### src/rtl/reset_sequencer.sv
// Per-domain reset release sequencer: holds every domain in reset while the
// system reset is high, then releases domains one by one in ascending order.
//
//   state         | meaning
//   --------------+------------------------------------------------------
//   ST_ASSERT_ALL | all domain resets asserted, waiting for sys_rst_in low
//   ST_GAP        | settling gap before releasing domain idx
//   ST_WAIT_READY | domain idx released, waiting for its ready or timeout
//   ST_DONE       | every domain released, outputs held
module reset_sequencer #(
    parameter int Domain_Count         = 4,
    parameter int Stage_Gap_Cycles     = 16,
    parameter int Ready_Timeout_Cycles = 4096
) (
    input  logic                    i_clk,
    input  logic                    i_sync_rst,
    input  logic                    i_clk_en,
    input  logic                    i_sys_rst_in,
    input  logic [Domain_Count-1:0] i_domain_ready,
    output logic [Domain_Count-1:0] o_domain_rst,
    output logic                    o_all_released,
    output logic                    o_timeout_fault,
    output logic [((Domain_Count > 2) ? $clog2(Domain_Count) : 1)-1:0] o_fault_domain
);

    localparam int IdxW      = (Domain_Count > 2) ? $clog2(Domain_Count) : 1;
    localparam int MaxCycles = (Stage_Gap_Cycles > Ready_Timeout_Cycles) ?
                               Stage_Gap_Cycles : Ready_Timeout_Cycles;
    localparam int CntW      = $clog2(MaxCycles + 1);

    localparam logic [CntW-1:0] GapLast = CntW'(Stage_Gap_Cycles - 1);
    localparam logic [CntW-1:0] TmoLast = CntW'(Ready_Timeout_Cycles - 1);
    localparam logic [IdxW-1:0] IdxLast = IdxW'(Domain_Count - 1);

    typedef enum logic [1:0] {
        ST_ASSERT_ALL = 2'd0,
        ST_GAP        = 2'd1,
        ST_WAIT_READY = 2'd2,
        ST_DONE       = 2'd3
    } state_t;

    state_t                  r_state;
    logic [IdxW-1:0]         r_idx;
    logic [CntW-1:0]         r_cnt;
    logic [Domain_Count-1:0] r_domain_rst;
    logic                    r_all_released;
    logic                    r_timeout_fault;
    logic [IdxW-1:0]         r_fault_domain;

    state_t                  w_state_nxt;
    logic [IdxW-1:0]         w_idx_nxt;
    logic [CntW-1:0]         w_cnt_nxt;
    logic [Domain_Count-1:0] w_domain_rst_nxt;
    logic                    w_all_released_nxt;
    logic                    w_timeout_fault_nxt;
    logic [IdxW-1:0]         w_fault_domain_nxt;

    logic w_gap_end;
    logic w_ready;
    logic w_tmo;
    logic w_advance;
    logic w_last;

    assign w_gap_end = (r_cnt == GapLast);
    assign w_ready   = i_domain_ready[r_idx];
    assign w_tmo     = (r_cnt == TmoLast);
    assign w_advance = w_ready | w_tmo;
    assign w_last    = (r_idx == IdxLast);

    always_ff @(posedge i_clk) begin
        if (i_sync_rst) begin
            r_state         <= ST_ASSERT_ALL;
            r_idx           <= '0;
            r_cnt           <= '0;
            r_domain_rst    <= '1;
            r_all_released  <= 1'b0;
            r_timeout_fault <= 1'b0;
            r_fault_domain  <= '0;
        end else begin
            r_state         <= w_state_nxt;
            r_idx           <= w_idx_nxt;
            r_cnt           <= w_cnt_nxt;
            r_domain_rst    <= w_domain_rst_nxt;
            r_all_released  <= w_all_released_nxt;
            r_timeout_fault <= w_timeout_fault_nxt;
            r_fault_domain  <= w_fault_domain_nxt;
        end
    end

    // System reset reassertion bypasses clk_en so a stalled sequencer still re-arms.
    always_comb begin
        w_state_nxt = r_state;
        if (i_sys_rst_in) begin
            w_state_nxt = ST_ASSERT_ALL;
        end else if (i_clk_en) begin
            case (r_state)
                ST_ASSERT_ALL: w_state_nxt = ST_GAP;
                ST_GAP:        if (w_gap_end) w_state_nxt = ST_WAIT_READY;
                ST_WAIT_READY: if (w_advance) w_state_nxt = w_last ? ST_DONE : ST_GAP;
                ST_DONE:       w_state_nxt = ST_DONE;
                default:       w_state_nxt = ST_ASSERT_ALL;
            endcase
        end
    end

    always_comb begin
        w_idx_nxt           = r_idx;
        w_cnt_nxt           = r_cnt;
        w_domain_rst_nxt    = r_domain_rst;
        w_all_released_nxt  = r_all_released;
        w_timeout_fault_nxt = r_timeout_fault;
        w_fault_domain_nxt  = r_fault_domain;
        if (i_sys_rst_in) begin
            // Fault registers survive reassertion so software can still read them.
            w_domain_rst_nxt   = '1;
            w_all_released_nxt = 1'b0;
            w_idx_nxt          = '0;
            w_cnt_nxt          = '0;
        end else if (i_clk_en) begin
            case (r_state)
                ST_ASSERT_ALL: begin
                    w_domain_rst_nxt    = '1;
                    w_idx_nxt           = '0;
                    w_cnt_nxt           = '0;
                    w_timeout_fault_nxt = 1'b0;
                    w_fault_domain_nxt  = '0;
                end
                ST_GAP: begin
                    if (w_gap_end) begin
                        w_domain_rst_nxt[r_idx] = 1'b0;
                        w_cnt_nxt               = '0;
                    end else begin
                        w_cnt_nxt = r_cnt + 1'b1;
                    end
                end
                ST_WAIT_READY: begin
                    if (w_advance) begin
                        if (!w_ready && !r_timeout_fault) begin
                            w_timeout_fault_nxt = 1'b1;
                            w_fault_domain_nxt  = r_idx;
                        end
                        if (w_last) begin
                            w_all_released_nxt = 1'b1;
                        end else begin
                            w_idx_nxt = r_idx + 1'b1;
                        end
                        w_cnt_nxt = '0;
                    end else begin
                        w_cnt_nxt = r_cnt + 1'b1;
                    end
                end
                default: begin
                end
            endcase
        end
    end

    assign o_domain_rst    = r_domain_rst;
    assign o_all_released  = r_all_released;
    assign o_timeout_fault = r_timeout_fault;
    assign o_fault_domain  = r_fault_domain;

endmodule

### config.mk
export PLATFORM = ihp-sg13g2
export DESIGN_NAME = reset_sequencer
export DESIGN_NICKNAME = d
export VERILOG_FILES = /design/src/rtl/reset_sequencer.sv
export SDC_FILE = /design/constraint.sdc
export NUM_CORES = 1
export LEC_CHECK = 0
export BUFFER_PORTS_ARGS = -buffer_cell sg13g2_buf_2
export CORE_MARGIN = 22
export CORE_UTILIZATION = 57
export CTS_CLUSTER_DIAMETER = 100
export DETAILED_ROUTE_END_ITERATION = 8
export PLACE_DENSITY = 0.86
export SETUP_SLACK_MARGIN = 0.1
export SYNTH_ARGS = -nofsm -noshare
export SYNTH_HDL_FRONTEND = slang
export SYNTH_SLANG_ARGS = --single-unit
### constraint.sdc
create_clock -name i_clk -period 1.69 [get_ports i_clk]
set_clock_uncertainty 0.05 [all_clocks]
set_input_delay 0.169 -clock i_clk [delete_from_list [all_inputs] [get_ports i_clk]]
set_output_delay 0.169 -clock i_clk [all_outputs]
set_load 0.02 [all_outputs]
; After elaboration in Yosys (flattened, before gate mapping)
; Index checks and enable logic that the tools add are counted.
[totals]
reg_bits = 25
latch_bits = 0
ram_bits = 0
mem_bits_ro = 0
out_inout_bits = 8
elab_cells = 62
memories = 0
[classes]
add_sub_neg = 2
n_mul = 0
n_div = 0
n_lt_le_gt_ge = 2
eq_ne = 10
n_shift = 0
n_mux = 22
n_bitwise = 4
reduce_logical = 15
[op_table]
columns = cell, n
row1 = one-hot mux 13 bit (3 select lines), 1
row2 = two-way mux 13 bit, 2
row3 = two-way mux 2 bit, 7
row4 = adder 13 x 1 -> 13 bit (second input constant), 1
row5 = == test 13 x 12 -> 1 bit (second input constant), 1
row6 = == test 13 x 4 -> 1 bit (second input constant), 1
row7 = != test 2 bit (second input constant), 4
row8 = one-hot mux 2 bit (2 select lines), 2
row9 = one-hot mux 2 bit (4 select lines), 1
row10 = one-hot mux 4 bit (2 select lines), 1
row11 = AND reduction 4 bit, 2
row12 = == test 2 bit (second input constant), 3
row13 = AND reduction 3 bit, 2
row14 = AND reduction 5 bit, 1
row15 = bitwise AND 4 bit, 1
row16 = two-way mux 1 bit, 4
row17 = two-way mux 4 bit, 1
row18 = NOT 4 bit, 1
row19 = nonzero test 2 bit, 2
row20 = < comparator 2 x 3 -> 1 bit (second input constant), 1
row21 = nonzero test 3 bit, 1
row22 = adder 2 x 1 -> 2 bit (second input constant), 1
row23 = binary-select mux 1 bit (select 2 bit), 1
row24 = demux 1 bit (select 2 bit), 1
row25 = other kinds (10), 12

; Longest topological paths before layout
; Gate-level depths: netlist of run 1.
[depth]
depth_word = 8
depth_mapped = 7
mapped_depth_nobuf = 5

; Least setup slack after synthesis of run 1
; OpenSTA, ideal clock, no wires.
[synth_timing]
kind = register to register
start = register r_idx[0]
end = register r_fault_domain[0] (netlist: o_fault_domain[0])
setup_time_ns = 0.118
arrival_time_ns = 1.086
t_required_ns = 1.522
path_slack_ns = 0.435
stages_incl_launch_ff = 5
n_path_buf = 0
period_less_slack_ns = 1.255
cell_sequence = dfrbpq_1 mux4_1 a221oi_1 nor2_2 mux2_1
[synth_via]
elab_chain_len = 6
word_cells_on_any_way = 11
classes_between = eq/ne (2) / mux (5) / bitwise (1) / reduce/logical (3)
[synth_lines]
columns = element, line
row1 = "start, declared", 43  ; logic [IdxW-1:0] r_idx;
row2 = "start signal, assigned", 81  ; r_idx <= w_idx_nxt;
row3 = binary-select mux 1 bit (select 2 bit), 65  ; assign w_ready = i_domain_ready[r_idx];
row4 = two-way mux 1 bit (not written as such), 65
row5 = logical NOT 1 bit, 138  ; if (!w_ready && !r_timeout_fault) begin
row6 = logical AND 1 bit, 138
row7 = != test 2 bit (no source line), -
row8 = AND reduction 5 bit (no source line), -
row9 = "end signal, assigned", 86  ; r_fault_domain <= w_fault_domain_nxt;
row10 = "end, declared", 48  ; logic [IdxW-1:0] r_fault_domain;
; Parallel ways exist; a longest one is shown, timed or not. The select of a mux whose other input is x is not followed.
; A chain may end at the register's enable or synchronous reset.

; Worst setup path in the final report of run 1
[layout_timing]
start = register r_idx[0]
end = register r_cnt[8]
[layout_via]
elab_chain_len = 5
[layout_lines]
columns = element, line
row1 = binary-select mux 1 bit (select 2 bit), 65
row2 = two-way mux 1 bit (not written as such), 65
row3 = OR 1 bit, 67  ; assign w_advance = w_ready | w_tmo;
row4 = two-way mux 13 bit, 137  ; if (w_advance) begin
row5 = one-hot mux 13 bit (3 select lines), 120  ; case (r_state)
row6 = "end signal, assigned", 82  ; r_cnt <= w_cnt_nxt;
row7 = "end, declared", 44  ; logic [CntW-1:0] r_cnt;
; Every way passes these cells. The select of a mux whose other input is x is not followed.

==> reports/qor.yml, run 1 <==
max_cap_viol_count: 0
insertion_delay_ns: 0.21
avgViaCountPerCell: 5.571
ir_drop_mv: 1.913
nNetsFinal: 205
syn_inst: 151
clock_tree.buffer_depth: 2
io_buffers: 15
timing.fmax_ghz: 0.7154
yosysWarningCount: 1
crit-reg2reg-launch: "r_idx[0]"
design.portCount: 16
vias: 1103
floorplan.die.height_um: 109.4
pwr_density_cell_nw_per_um2: 360.5
nWellTaps: 0
static-leakage-power_nw: 95.89
rsz0062_at_grt: "false"
fin_crit_sh_pct: 82.71
post_synth.cell_area_avg_um2: 16.14
route.metal4.wl_um: 116
floorplan.die_area_um2: 11970
cts_tree: "built"
metal3_length_um: 1562
gr-usage-all-layers_pct: 4.721
result_of_the_run: "complete, no violations"
power.total_w: 0.001010
cp_slowest_cell: "mux4_1"
floorplan.die.width_um: 109.4
post_synth_instance_area_um2: 2437
critical_path_class: "flip-flop to flip-flop"
drive_above_1_share_pct: 11.11
cts_made_buffers: 5
yosys.cell_types.count: 27
grt_overflow: 0
cts_repair_resize_count: 0
via_count_of_the_first_global_routing_pass: 1100
first_pass_iters: 4
post-route-min-period_ns: 1.398
wire_length_of_the_first_global_routing_pass_um: 6264
worstMarginPinSlew_ns: 0.2945
cts_sink_count: 25
fillerInstances: 217
setup.worst_path.start: "r_idx[0]"
core_area_um2: 4195
grt_start_max_net_pins: 9
initialDrtViolationCount: 55
timing.final.hold_violations: 0
slew_headroom_pct: 88.26
tns_ns: 0
hold_class: "input port to flip-flop"
startpoint_type: "flip-flop"
finalSetupViolCount: 0
critPathRequiredTime_ns: 1.72
post_cts.repair.setup_buffers: 0
detail_route.drc_violations: 0
post-dp-hpwl_um: 3054
finalMaxSlewViolations: 0
synth_sequential_area_ratio_pct: 50.26
std_cell_rows: 17
wl_metal2_um: 2110
post_drt_wl_per_cell_um: 19.16
number_of_max_fanout_violations_in_the_final_report: 0
cp-end-kind: "flip-flop"
critical_path.max_stage_delay_ns: 0.29
antenna_cells: 0
hold_start: "i_clk_en"
initial_utilization_pct: 58.09
grt_antenna_before_repair: 0
holdBufCountCts: 0
critical_path.max_fanout: 8
syn_to_final_growth_pct: 14.97
clkSlewWorstSetupHoldPaths_ns: 0.07
postRouteAntennaNets: 0
clockRootBuffer: "buf_2"
clock_tree.htree_level_count: 2
routabilityCongestion: 0.5025
totalWireLength_um: 3793
ys_seq_elements: 25
worstPathCellList: "mux4_1 -> a221oi_1 -> nand2b_2 -> buf_1 -> nor2_1"
cp.arrival_ns: 1.43
where the power goes:
part | total [W] | internal, W | switching [W]
registers | 0.000784 | 0.000782 | 0.00000200
logic | 0.0000433 | 0.0000152 | 0.0000281
clock network | 0.000183 | 0.0000647 | 0.000118
metrics by stage:
stage	util [%]	cell area [um^2]	setup slack (ns)	hold slack (ns)	cells
6_report	66.78	2801	0.2921	0.1851	198
5_1_grt	66.78	2801	0.1902	0.1617	198
4_1_cts	66.78	2801	0.2881	0.1700	198
3_5_place_dp	65.31	2740	0.3136	0.2455	190
3_3_place_gp	65.31	2740	0.3748	0.2374	190
2_1_floorplan	-	2611	0.4354	0.2462	175
state kept, by name, indices dropped and copies added (netlist names):
signal and count:
r_cnt 13, o_domain_rst 4, o_fault_domain 2, r_idx 2, r_state 2, o_all_released 1
o_timeout_fault 1
worst max-delay path, delay by kind of cell (launching register included):
family | cells | cell delay [ns]
compound gates | 1 | 0.27
buf+inv | 1 | 0.18
flops | 1 | 0.28
mux | 1 | 0.29
simple gates | 2 | 0.22
layer usage:
| metal | up-vias | part of all wire, % | GRT usage, % |
|---|---|---|---|
| Metal1 | 590 | - | - |
| Metal2 | 486 | 56 | 12.53 |
| Metal3 | 25 | 41 | 7.079 |
| Metal4 | 2 | 3.1 | 0 |
| Metal5 | - | 0.079 | 0 |
cells in the mapped netlist:
cell type,number,area (um^2)
dfrbpq_1,25,1225
nor2_1,23,166.9
inv_1,13,70.76
nor3_1,12,108.9
nand2_1,11,79.83
xnor2_1,10,145.2
o21ai_1,8,72.58
nor2b_1,6,54.43
a21oi_1,5,45.36
nand3_1,5,45.36
mux2_1,4,72.58
buf_1,3,21.77
nand2b_1,3,27.22
nor4_1,3,32.66
or4_1,3,43.55
a221oi_1,2,29.03
and2_1,2,18.14
nand4_1,2,21.77
or2_1,2,18.14
xor2_1,2,29.03
a22oi_1,1,10.85
buf_4,1,14.52
mux4_1,1,38.10
nand2b_2,1,14.52
nand3b_1,1,12.70
nor2_2,1,10.89
tiehi,1,7.258
layout by cell type, fill, tap and decap left out, types with 5 or more instances in the layout:
cell,n
nor3_1,12
nor2b_1,6
tiehi,25
o21ai_1,8
nand2_1,11
dfrbpq_1,25
xnor2_1,10
nand3_1,5
inv_1,16
buf_2,20
nor2_1,23
a21oi_1,5
final cells by class:
type	instances	area (um^2)	share of cell area, %
clock buffers	5	45.36	1.619
tie cells	25	181.4	6.477
flip-flops and latches	25	1225	43.72
multi-input cells	108	1098	39.18
clock inverters	3	16.33	0.5829
inverters	13	70.76	2.526
repair buffers	19	165.1	5.894
final timing paths:
kind / endpoint / slack [ns] / depth (start not counted)
worst max-delay path: r_cnt[8] / 0.29 / 5
worst min-delay path: r_idx[0] / 0.19 / 4
worst max register to register: r_cnt[8] / 0.29 / 5
worst min register to register: o_domain_rst[3] / 0.26 / 2
cell families (layout without fill, tap and decap cells):
kind of cell	count (synthesis)	after routing	synth area share (%)
AO/OA/AOI/OAI	16	16	6.477
XOR/XNOR	12	12	7.148
buffers and inverters	17	40	4.393
flip-flops	25	25	50.26
multiplexers	5	5	4.542
other	1	25	0.2978
AND/OR/NAND/NOR	75	75	26.88
Note: power is estimated with default switching activity, not from simulation.
==> run 2: changes to the inputs <==
CORE_UTILIZATION = 52   (was 57)
PLACE_DENSITY = 0.83   (was 0.86)
clock period = 1.2 ns   (was 1.69 ns; I/O delays follow)
==> run 2 against run 1 <==
Setup slack worse by 0.29 ns; critical endpoint is now r_cnt[4]; highest routed layer is now Metal4; die area up 5.7%; critical path type unchanged; combinational power up 93%; non-clock buffer count up 26; largest cell class unchanged.
==> reports/qor.yml, run 2 (synthesis gave the netlist of run 1 again) <==
cts_made_buffers: 5  # unchanged
startpoint_type: "flip-flop"
floorplan.die_area_um2: 12650  # +5.7%
fin_crit_sh_pct: 99.79  # +17 points
hold_class: "input port to flip-flop"
multi_input_comb_area_um2: 1223  # +11%
preCtsSetupSlack_ns: 0.02022  # -0.2934 ns
totalWireLength_um: 4900  # +29%
worstMarginPinSlew_ns: 0.3199  # +0.02548 ns
whs_ns: 0.1373  # -0.04781 ns
design.portCount: 16  # unchanged
clkSlewWorstSetupHoldPaths_ns: 0.07  # about the same
grt_antenna_before_repair: 0  # unchanged
std_cell_rows: 17  # unchanged
routabilityCongestion: 0.4712  # -6.2%
grt_overflow: 0  # unchanged
avgViaCountPerCell: 5.629  # +1.1%
power.total_w: 0.001452  # +44%
cp.arrival_ns: 1.24  # -0.19 ns
tns_ns: 0  # unchanged
initialDrtViolationCount: 136  # +150%
grt_start_max_net_pins: 9  # unchanged
post_drt_wl_per_cell_um: 21.88  # +14%
clock_tree.buffer_depth: 2  # unchanged
critical_path.max_fanout: 4  # -4
vias: 1261  # +14%
nNetsFinal: 231  # +13%
timing.reg2reg.worst_path_depth: 6  # +1
fillerInstances: 208  # -4.1%
post-dp-hpwl_um: 3381  # +11%
ir_drop_mv: 4.346  # +130%
layout.area.seq_um2: 1248  # +1.9%
drive_above_1_share_pct: 29.91  # +19 points
finalSetupViolCount: 0  # unchanged
rsz0062_at_grt: "true"
nWellTaps: 0  # unchanged
r2r_slack_ns: 0.003  # -0.29 ns
floorplan.die.width_um: 112.5  # +2.8%
initial_utilization_pct: 55.63  # -2.5 points
core_area_um2: 4380  # +4.4%
max_cap_viol_count: 0  # unchanged
clockRootBuffer: "buf_2"
largest_register_ffs: 13  # unchanged
cts_sink_count: 25  # unchanged
result_of_the_run: "complete, no violations"
io_buffers: 15  # unchanged
timing.final.hold_violations: 0  # unchanged
post-route-worst-setup-slack_ns: 0.002542  # -0.2896 ns
critical_path_class: "flip-flop to flip-flop"
pwr_density_cell_nw_per_um2: 455.2  # +26%
cp-end-kind: "flip-flop"
largest_register: "r_cnt"
detail_route.drc_violations: 0  # unchanged
slew_headroom_pct: 87.24  # -1.0 points
holdPathStages: 3  # -1
final_common_cell: "buf_2"
wire_length_of_the_first_global_routing_pass_um: 6976  # +11%
gr-usage-all-layers_pct: 5.076  # +0.36 points
critPathRequiredTime_ns: 1.24  # -0.48 ns
clock_tree.htree_level_count: 2  # unchanged
cts_tree: "built"
first_pass_iters: 4  # unchanged
finalMaxSlewViolations: 0  # unchanged
insertion_delay_ns: 0.20  # about the same
antenna_cells: 0  # unchanged
via_count_of_the_first_global_routing_pass: 1206  # +9.6%
post-route-min-period_ns: 1.197  # -0.2004 ns
timing.fmax_ghz: 0.8351  # +17%
syn_to_final_growth_pct: 30.90
static-leakage-power_nw: 88.56  # -7.6%
postRouteAntennaNets: 0  # unchanged
mostFrequentLayoutCells: "26 x buf_2, 25 x tiehi, 21 x buf_1, 16 x inv_1"
floorplan.die.height_um: 112.5  # +2.8%
number_of_max_fanout_violations_in_the_final_report: 0  # unchanged
run 2: cell types whose count changed in the layout (fill, tap and decap cells not counted), moves of 2 or more:
cell | before | now
buf_2 | 20 | 26
nor3_1 | 12 | 7
nor2_2 | 1 | 13
nor3_2 | 0 | 5
buf_8 | 0 | 2
dfrbpq_2 | 0 | 13
nor4_2 | 0 | 3
nor2_1 | 23 | 11
dfrbpq_1 | 25 | 12
nor4_1 | 3 | 0
buf_1 | 4 | 21
run 2: path summary, 6_finish.rpt:
kind	endpoint	startpoint
max	r_cnt[4]	r_cnt[6]
max reg2reg	r_cnt[4]	r_cnt[6]
min reg2reg	o_domain_rst[3]	o_domain_rst[3]
min	o_fault_domain[0]	i_sync_rst
run 2: final cells by class:
cell class / instances / share of cell area [%]
clock inverters: 3 / 0.5119
inverters: 13 / 2.218
multi-input cells: 108 / 38.34
flip-flops and latches: 25 / 39.14
repair buffers: 45 / 12.68
clock buffers: 5 / 1.422
tie cells: 25 / 5.688
run 2: critical path, stage by stage (launching register included):
cell      delay [ns]
dfrbpq_2        0.21
or4_1           0.23
nor4_2          0.19
buf_2           0.12
nand2b_1        0.06
a221oi_1        0.16
nor3_1          0.06
run 2: routing by layer:
metal   share of wire (%)  global-route usage [%]  wire length, um  vias to the layer above
Metal2                 57                   14.07             2803                      556
Metal4                6.5                  0.1922              317                        0
Metal1                  -                       -                -                      642
Metal5                  0                       0                0                        -
Metal3                 36                   7.005             1779                       63
run 2: per-stage QoR:
| step | cells | utilization (%) | cell area [um^2] |
|---|---|---|---|
| finish | 224 | 72.83 | 3190 |
| global route | 224 | 72.83 | 3190 |
| CTS | 216 | 68.27 | 2990 |
| detailed placement | 203 | 65.04 | 2849 |
| global placement | 203 | 65.04 | 2849 |
| floorplan | 175 | - | 2624 |
run 2: report_power, final:
| part | total, W | switching [W] | internal (W) |
|---|---|---|---|
| Clock | 0.000264 | 0.000173 | 0.0000913 |
| Combinational | 0.0000834 | 0.0000490 | 0.0000343 |
| Sequential | 0.00110 | 0.00000200 | 0.00110 |
| Total | 0.00145 | 0.000224 | 0.00123 |
run 2: repair_timing:
action	in CTS	in global routing
resized for setup	13	30
endpoints found under the setup margin	20	25
hold buffers	0	0
pin swaps	6	21
setup buffers	5	8
==> run 3: changes to the inputs <==
PLACE_DENSITY = 0.75   (was 0.83)
==> run 3 against run 2 <==
The flow now finishes with violations (setup timing); design area rose by 0.40%; sequential cell count did not move; register-to-register slack got worse by 0.02 ns; die area did not move; maximum frequency fell by 1.7%; global-route usage fell by 0.19 points; first-iteration DRC count fell by 61%; critical path type unchanged; critical endpoint unchanged.
==> reports/qor.yml, run 3 (synthesis gave the netlist of run 1 again) <==
metal2_routing_resource_usage_after_global_routing_pct: 12.76  # -1.3 points
wl_metal2_um: 2493  # -11%
metal3_length_um: 1819  # +2.2%
wire_length_of_the_first_global_routing_pass_um: 6861  # -1.6%
grt_overflow: 0  # unchanged
metal4_usage_pct: 0.1153  # -0.077 points
timing.final.hold_violations: 0  # unchanged
worstPathCellList: "or4_1 -> nor4_2 -> buf_1 -> nand2b_1 -> a221oi_1 -> nor3_1"
nWellTaps: 0  # unchanged
gr-usage-all-layers_pct: 4.886  # -0.19 points
design.portCount: 16  # unchanged
cts_tree: "built"
p_sw_share_pct: 15.34  # -0.086 points
initial_utilization_pct: 55.63  # unchanged
hold_start: "i_sync_rst"
cp.arrival_ns: 1.26  # +0.02 ns
first_pass_iters: 4  # unchanged
worstMarginPinSlew_ns: 0.2132  # -0.1067 ns
std_cell_rows: 17  # unchanged
critPathRequiredTime_ns: 1.24  # about the same
postRouteAntennaNets: 0  # unchanged
clock_tree.htree_level_count: 2  # unchanged
fin_crit_sh_pct: 101.5  # +1.8 points
clock_tree.buffer_depth: 2  # unchanged
power.share.combinational_pct: 6.0  # +0.3 points
antenna_cells: 0  # unchanged
initialDrtViolationCount: 53  # -61%
use_metal3_pct: 7.380  # +0.37 points
rsz0062_at_grt: "true"
clockRootBuffer: "buf_2"
power.total_w: 0.001457  # +0.33%
fillerInstances: 202  # -2.9%
nNetsFinal: 235  # +1.7%
syn_to_final_growth_pct: 31.42
vias: 1231  # -2.4%
final_common_cell: "tiehi"
path_delay_family: "simple AND/OR/NAND/NOR gates"
cts_sink_count: 25  # unchanged
cp-end-kind: "flip-flop"
totalWireLength_um: 4511  # -7.9%
post-dp-hpwl_um: 3099  # -8.3%
dp_cells: 200  # -1.5%
finalSetupViolCount: 1  # +1
power_report.internal_total_w: 0.001233  # +0.43%
via_count_of_the_first_global_routing_pass: 1218  # +1.0%
largest_register: "r_cnt"
avgViaCountPerCell: 5.399  # -4.1%
grt_antenna_before_repair: 0  # unchanged
critical_path.max_fanout: 5  # +1
setup.worst_path.start: "r_cnt[5]"
final_core_utilization_pct: 73.12  # +0.29 points
whs_ns: 0.1223  # -0.01501 ns
drive_above_1_share_pct: 26.32  # -3.6 points
violations_in_the_final_reports: "setup timing"
net-switching-power_w: 0.0002235  # -0.23%
ir_drop_mv: 7.369  # +70%
post-route-min-period_ns: 1.219  # +0.02109 ns
cts_made_buffers: 5  # unchanged
timing.fmax_ghz: 0.8206  # -1.7%
largest_register_ffs: 13  # unchanged
r2r_slack_ns: -0.02  # -0.02 ns
routabilityCongestion: 0.4831  # +2.5%
holdBufCountCts: 0  # unchanged
result_of_the_run: "complete, but fails checks"
cp_slowest_cell: "or4_1"
startpoint_type: "flip-flop"
number_of_max_fanout_violations_in_the_final_report: 0  # unchanged
path_buf_inv: 1  # unchanged
grt_busiest_layer: "Metal2"
io_buffers: 15  # unchanged
power.share.clock_pct: 18.1  # about the same
slew_headroom_pct: 91.50  # +4.3 points
post-route-worst-setup-slack_ns: -0.01855  # -0.02109 ns
insertion_delay_ns: 0.21  # about the same
core_area_um2: 4380  # unchanged
floorplan.die.width_um: 112.5  # unchanged
grt_start_max_net_pins: 9  # unchanged
share_seq_of_total_power_pct: 75.9  # about the same
pwr_density_cell_nw_per_um2: 454.9  # about the same
max_cap_viol_count: 0  # unchanged
clkSlewWorstSetupHoldPaths_ns: 0.07  # about the same
hold_class: "input port to flip-flop"
floorplan.die_area_um2: 12650  # unchanged
route.metal4.wl_um: 197  # -38%
detail_route.drc_violations: 0  # unchanged
mostFrequentLayoutCells: "25 x tiehi, 24 x buf_2, 24 x buf_1, 16 x inv_1, 15 x dfrbpq_1"
crit-reg2reg-launch: "r_cnt[5]"
post_drt_wl_per_cell_um: 19.79  # -9.6%
static-leakage-power_nw: 89.54  # +1.1%
finalMaxSlewViolations: 0  # unchanged
floorplan.die.height_um: 112.5  # unchanged
critical_path_class: "flip-flop to flip-flop"
critical_path.max_stage_delay_ns: 0.24  # about the same
finish.cell_count_without_fillers: 228  # +1.8%
run 3: cell count changes in the layout (fill, tap and decap cells not counted), sizes merged:
cell	before	now
buf	50	54
run 3: tightest hold or removal path, delay by kind of cell:
family,cells,cell delay [ns]
mux,1,0.10
buf+inv,1,0.09
simple gates,1,0.04
run 3: cell type report:
cell class	count	area [um^2]	share of cell area, %
clock buffers	5	45.36	1.416
clock inverters	3	16.33	0.5099
inverters	13	70.76	2.210
multi-input cells	108	1185	37.00
flip-flops and latches	25	1243	38.81
tie cells	25	181.4	5.666
repair buffers	49	460.9	14.39
run 3: per-layer routing:
metal,vias up,part of all wire [%]
Metal1,653,-
Metal2,533,55
Metal5,-,0.022
Metal3,43,40
Metal4,2,4.4
run 3: what timing repair did:
item                                    in CTS  in global routing
gates resized for setup                     23                 11
gates cloned                                 0                  0
endpoints found under the setup margin      25                 25
pin swaps                                   20                 13
setup buffers                               12                  8
run 3: path summary, 6_finish.rpt:
check,endpoint,cells past startpoint
max,r_cnt[4],6
min,o_timeout_fault,3
max reg2reg,r_cnt[4],6
min reg2reg,o_domain_rst[1],2
run 3: stage by stage:
| stage | TNS [ns] | setup slack, ns | cell area (um^2) |
|---|---|---|---|
| 2_1_floorplan | 0 | 0.01907 | 2624 |
| 3_3_place_gp | -0.01876 | -0.01029 | 2832 |
| 3_5_place_dp | -0.2306 | -0.03165 | 2832 |
| 4_1_cts | 0 | 0.02773 | 3092 |
| 5_1_grt | -0.7042 | -0.07112 | 3202 |
| 6_report | -0.01855 | -0.01855 | 3202 |
run 3: power groups by stage:
| stage | Clock [W] | Combinational [W] | Sequential (W) |
|---|---|---|---|
| 4_1_cts | 0.000276 | 0.0000764 | 0.00110 |
| 6_report | 0.000264 | 0.0000874 | 0.00111 |
| 5_1_grt | 0.000304 | 0.0000950 | 0.00110 |
| 3_3_place_gp | 0 | 0.0000628 | 0.00113 |
| 2_1_floorplan | 0 | 0.0000401 | 0.00113 |
| 3_5_place_dp | 0 | 0.0000638 | 0.00113 |
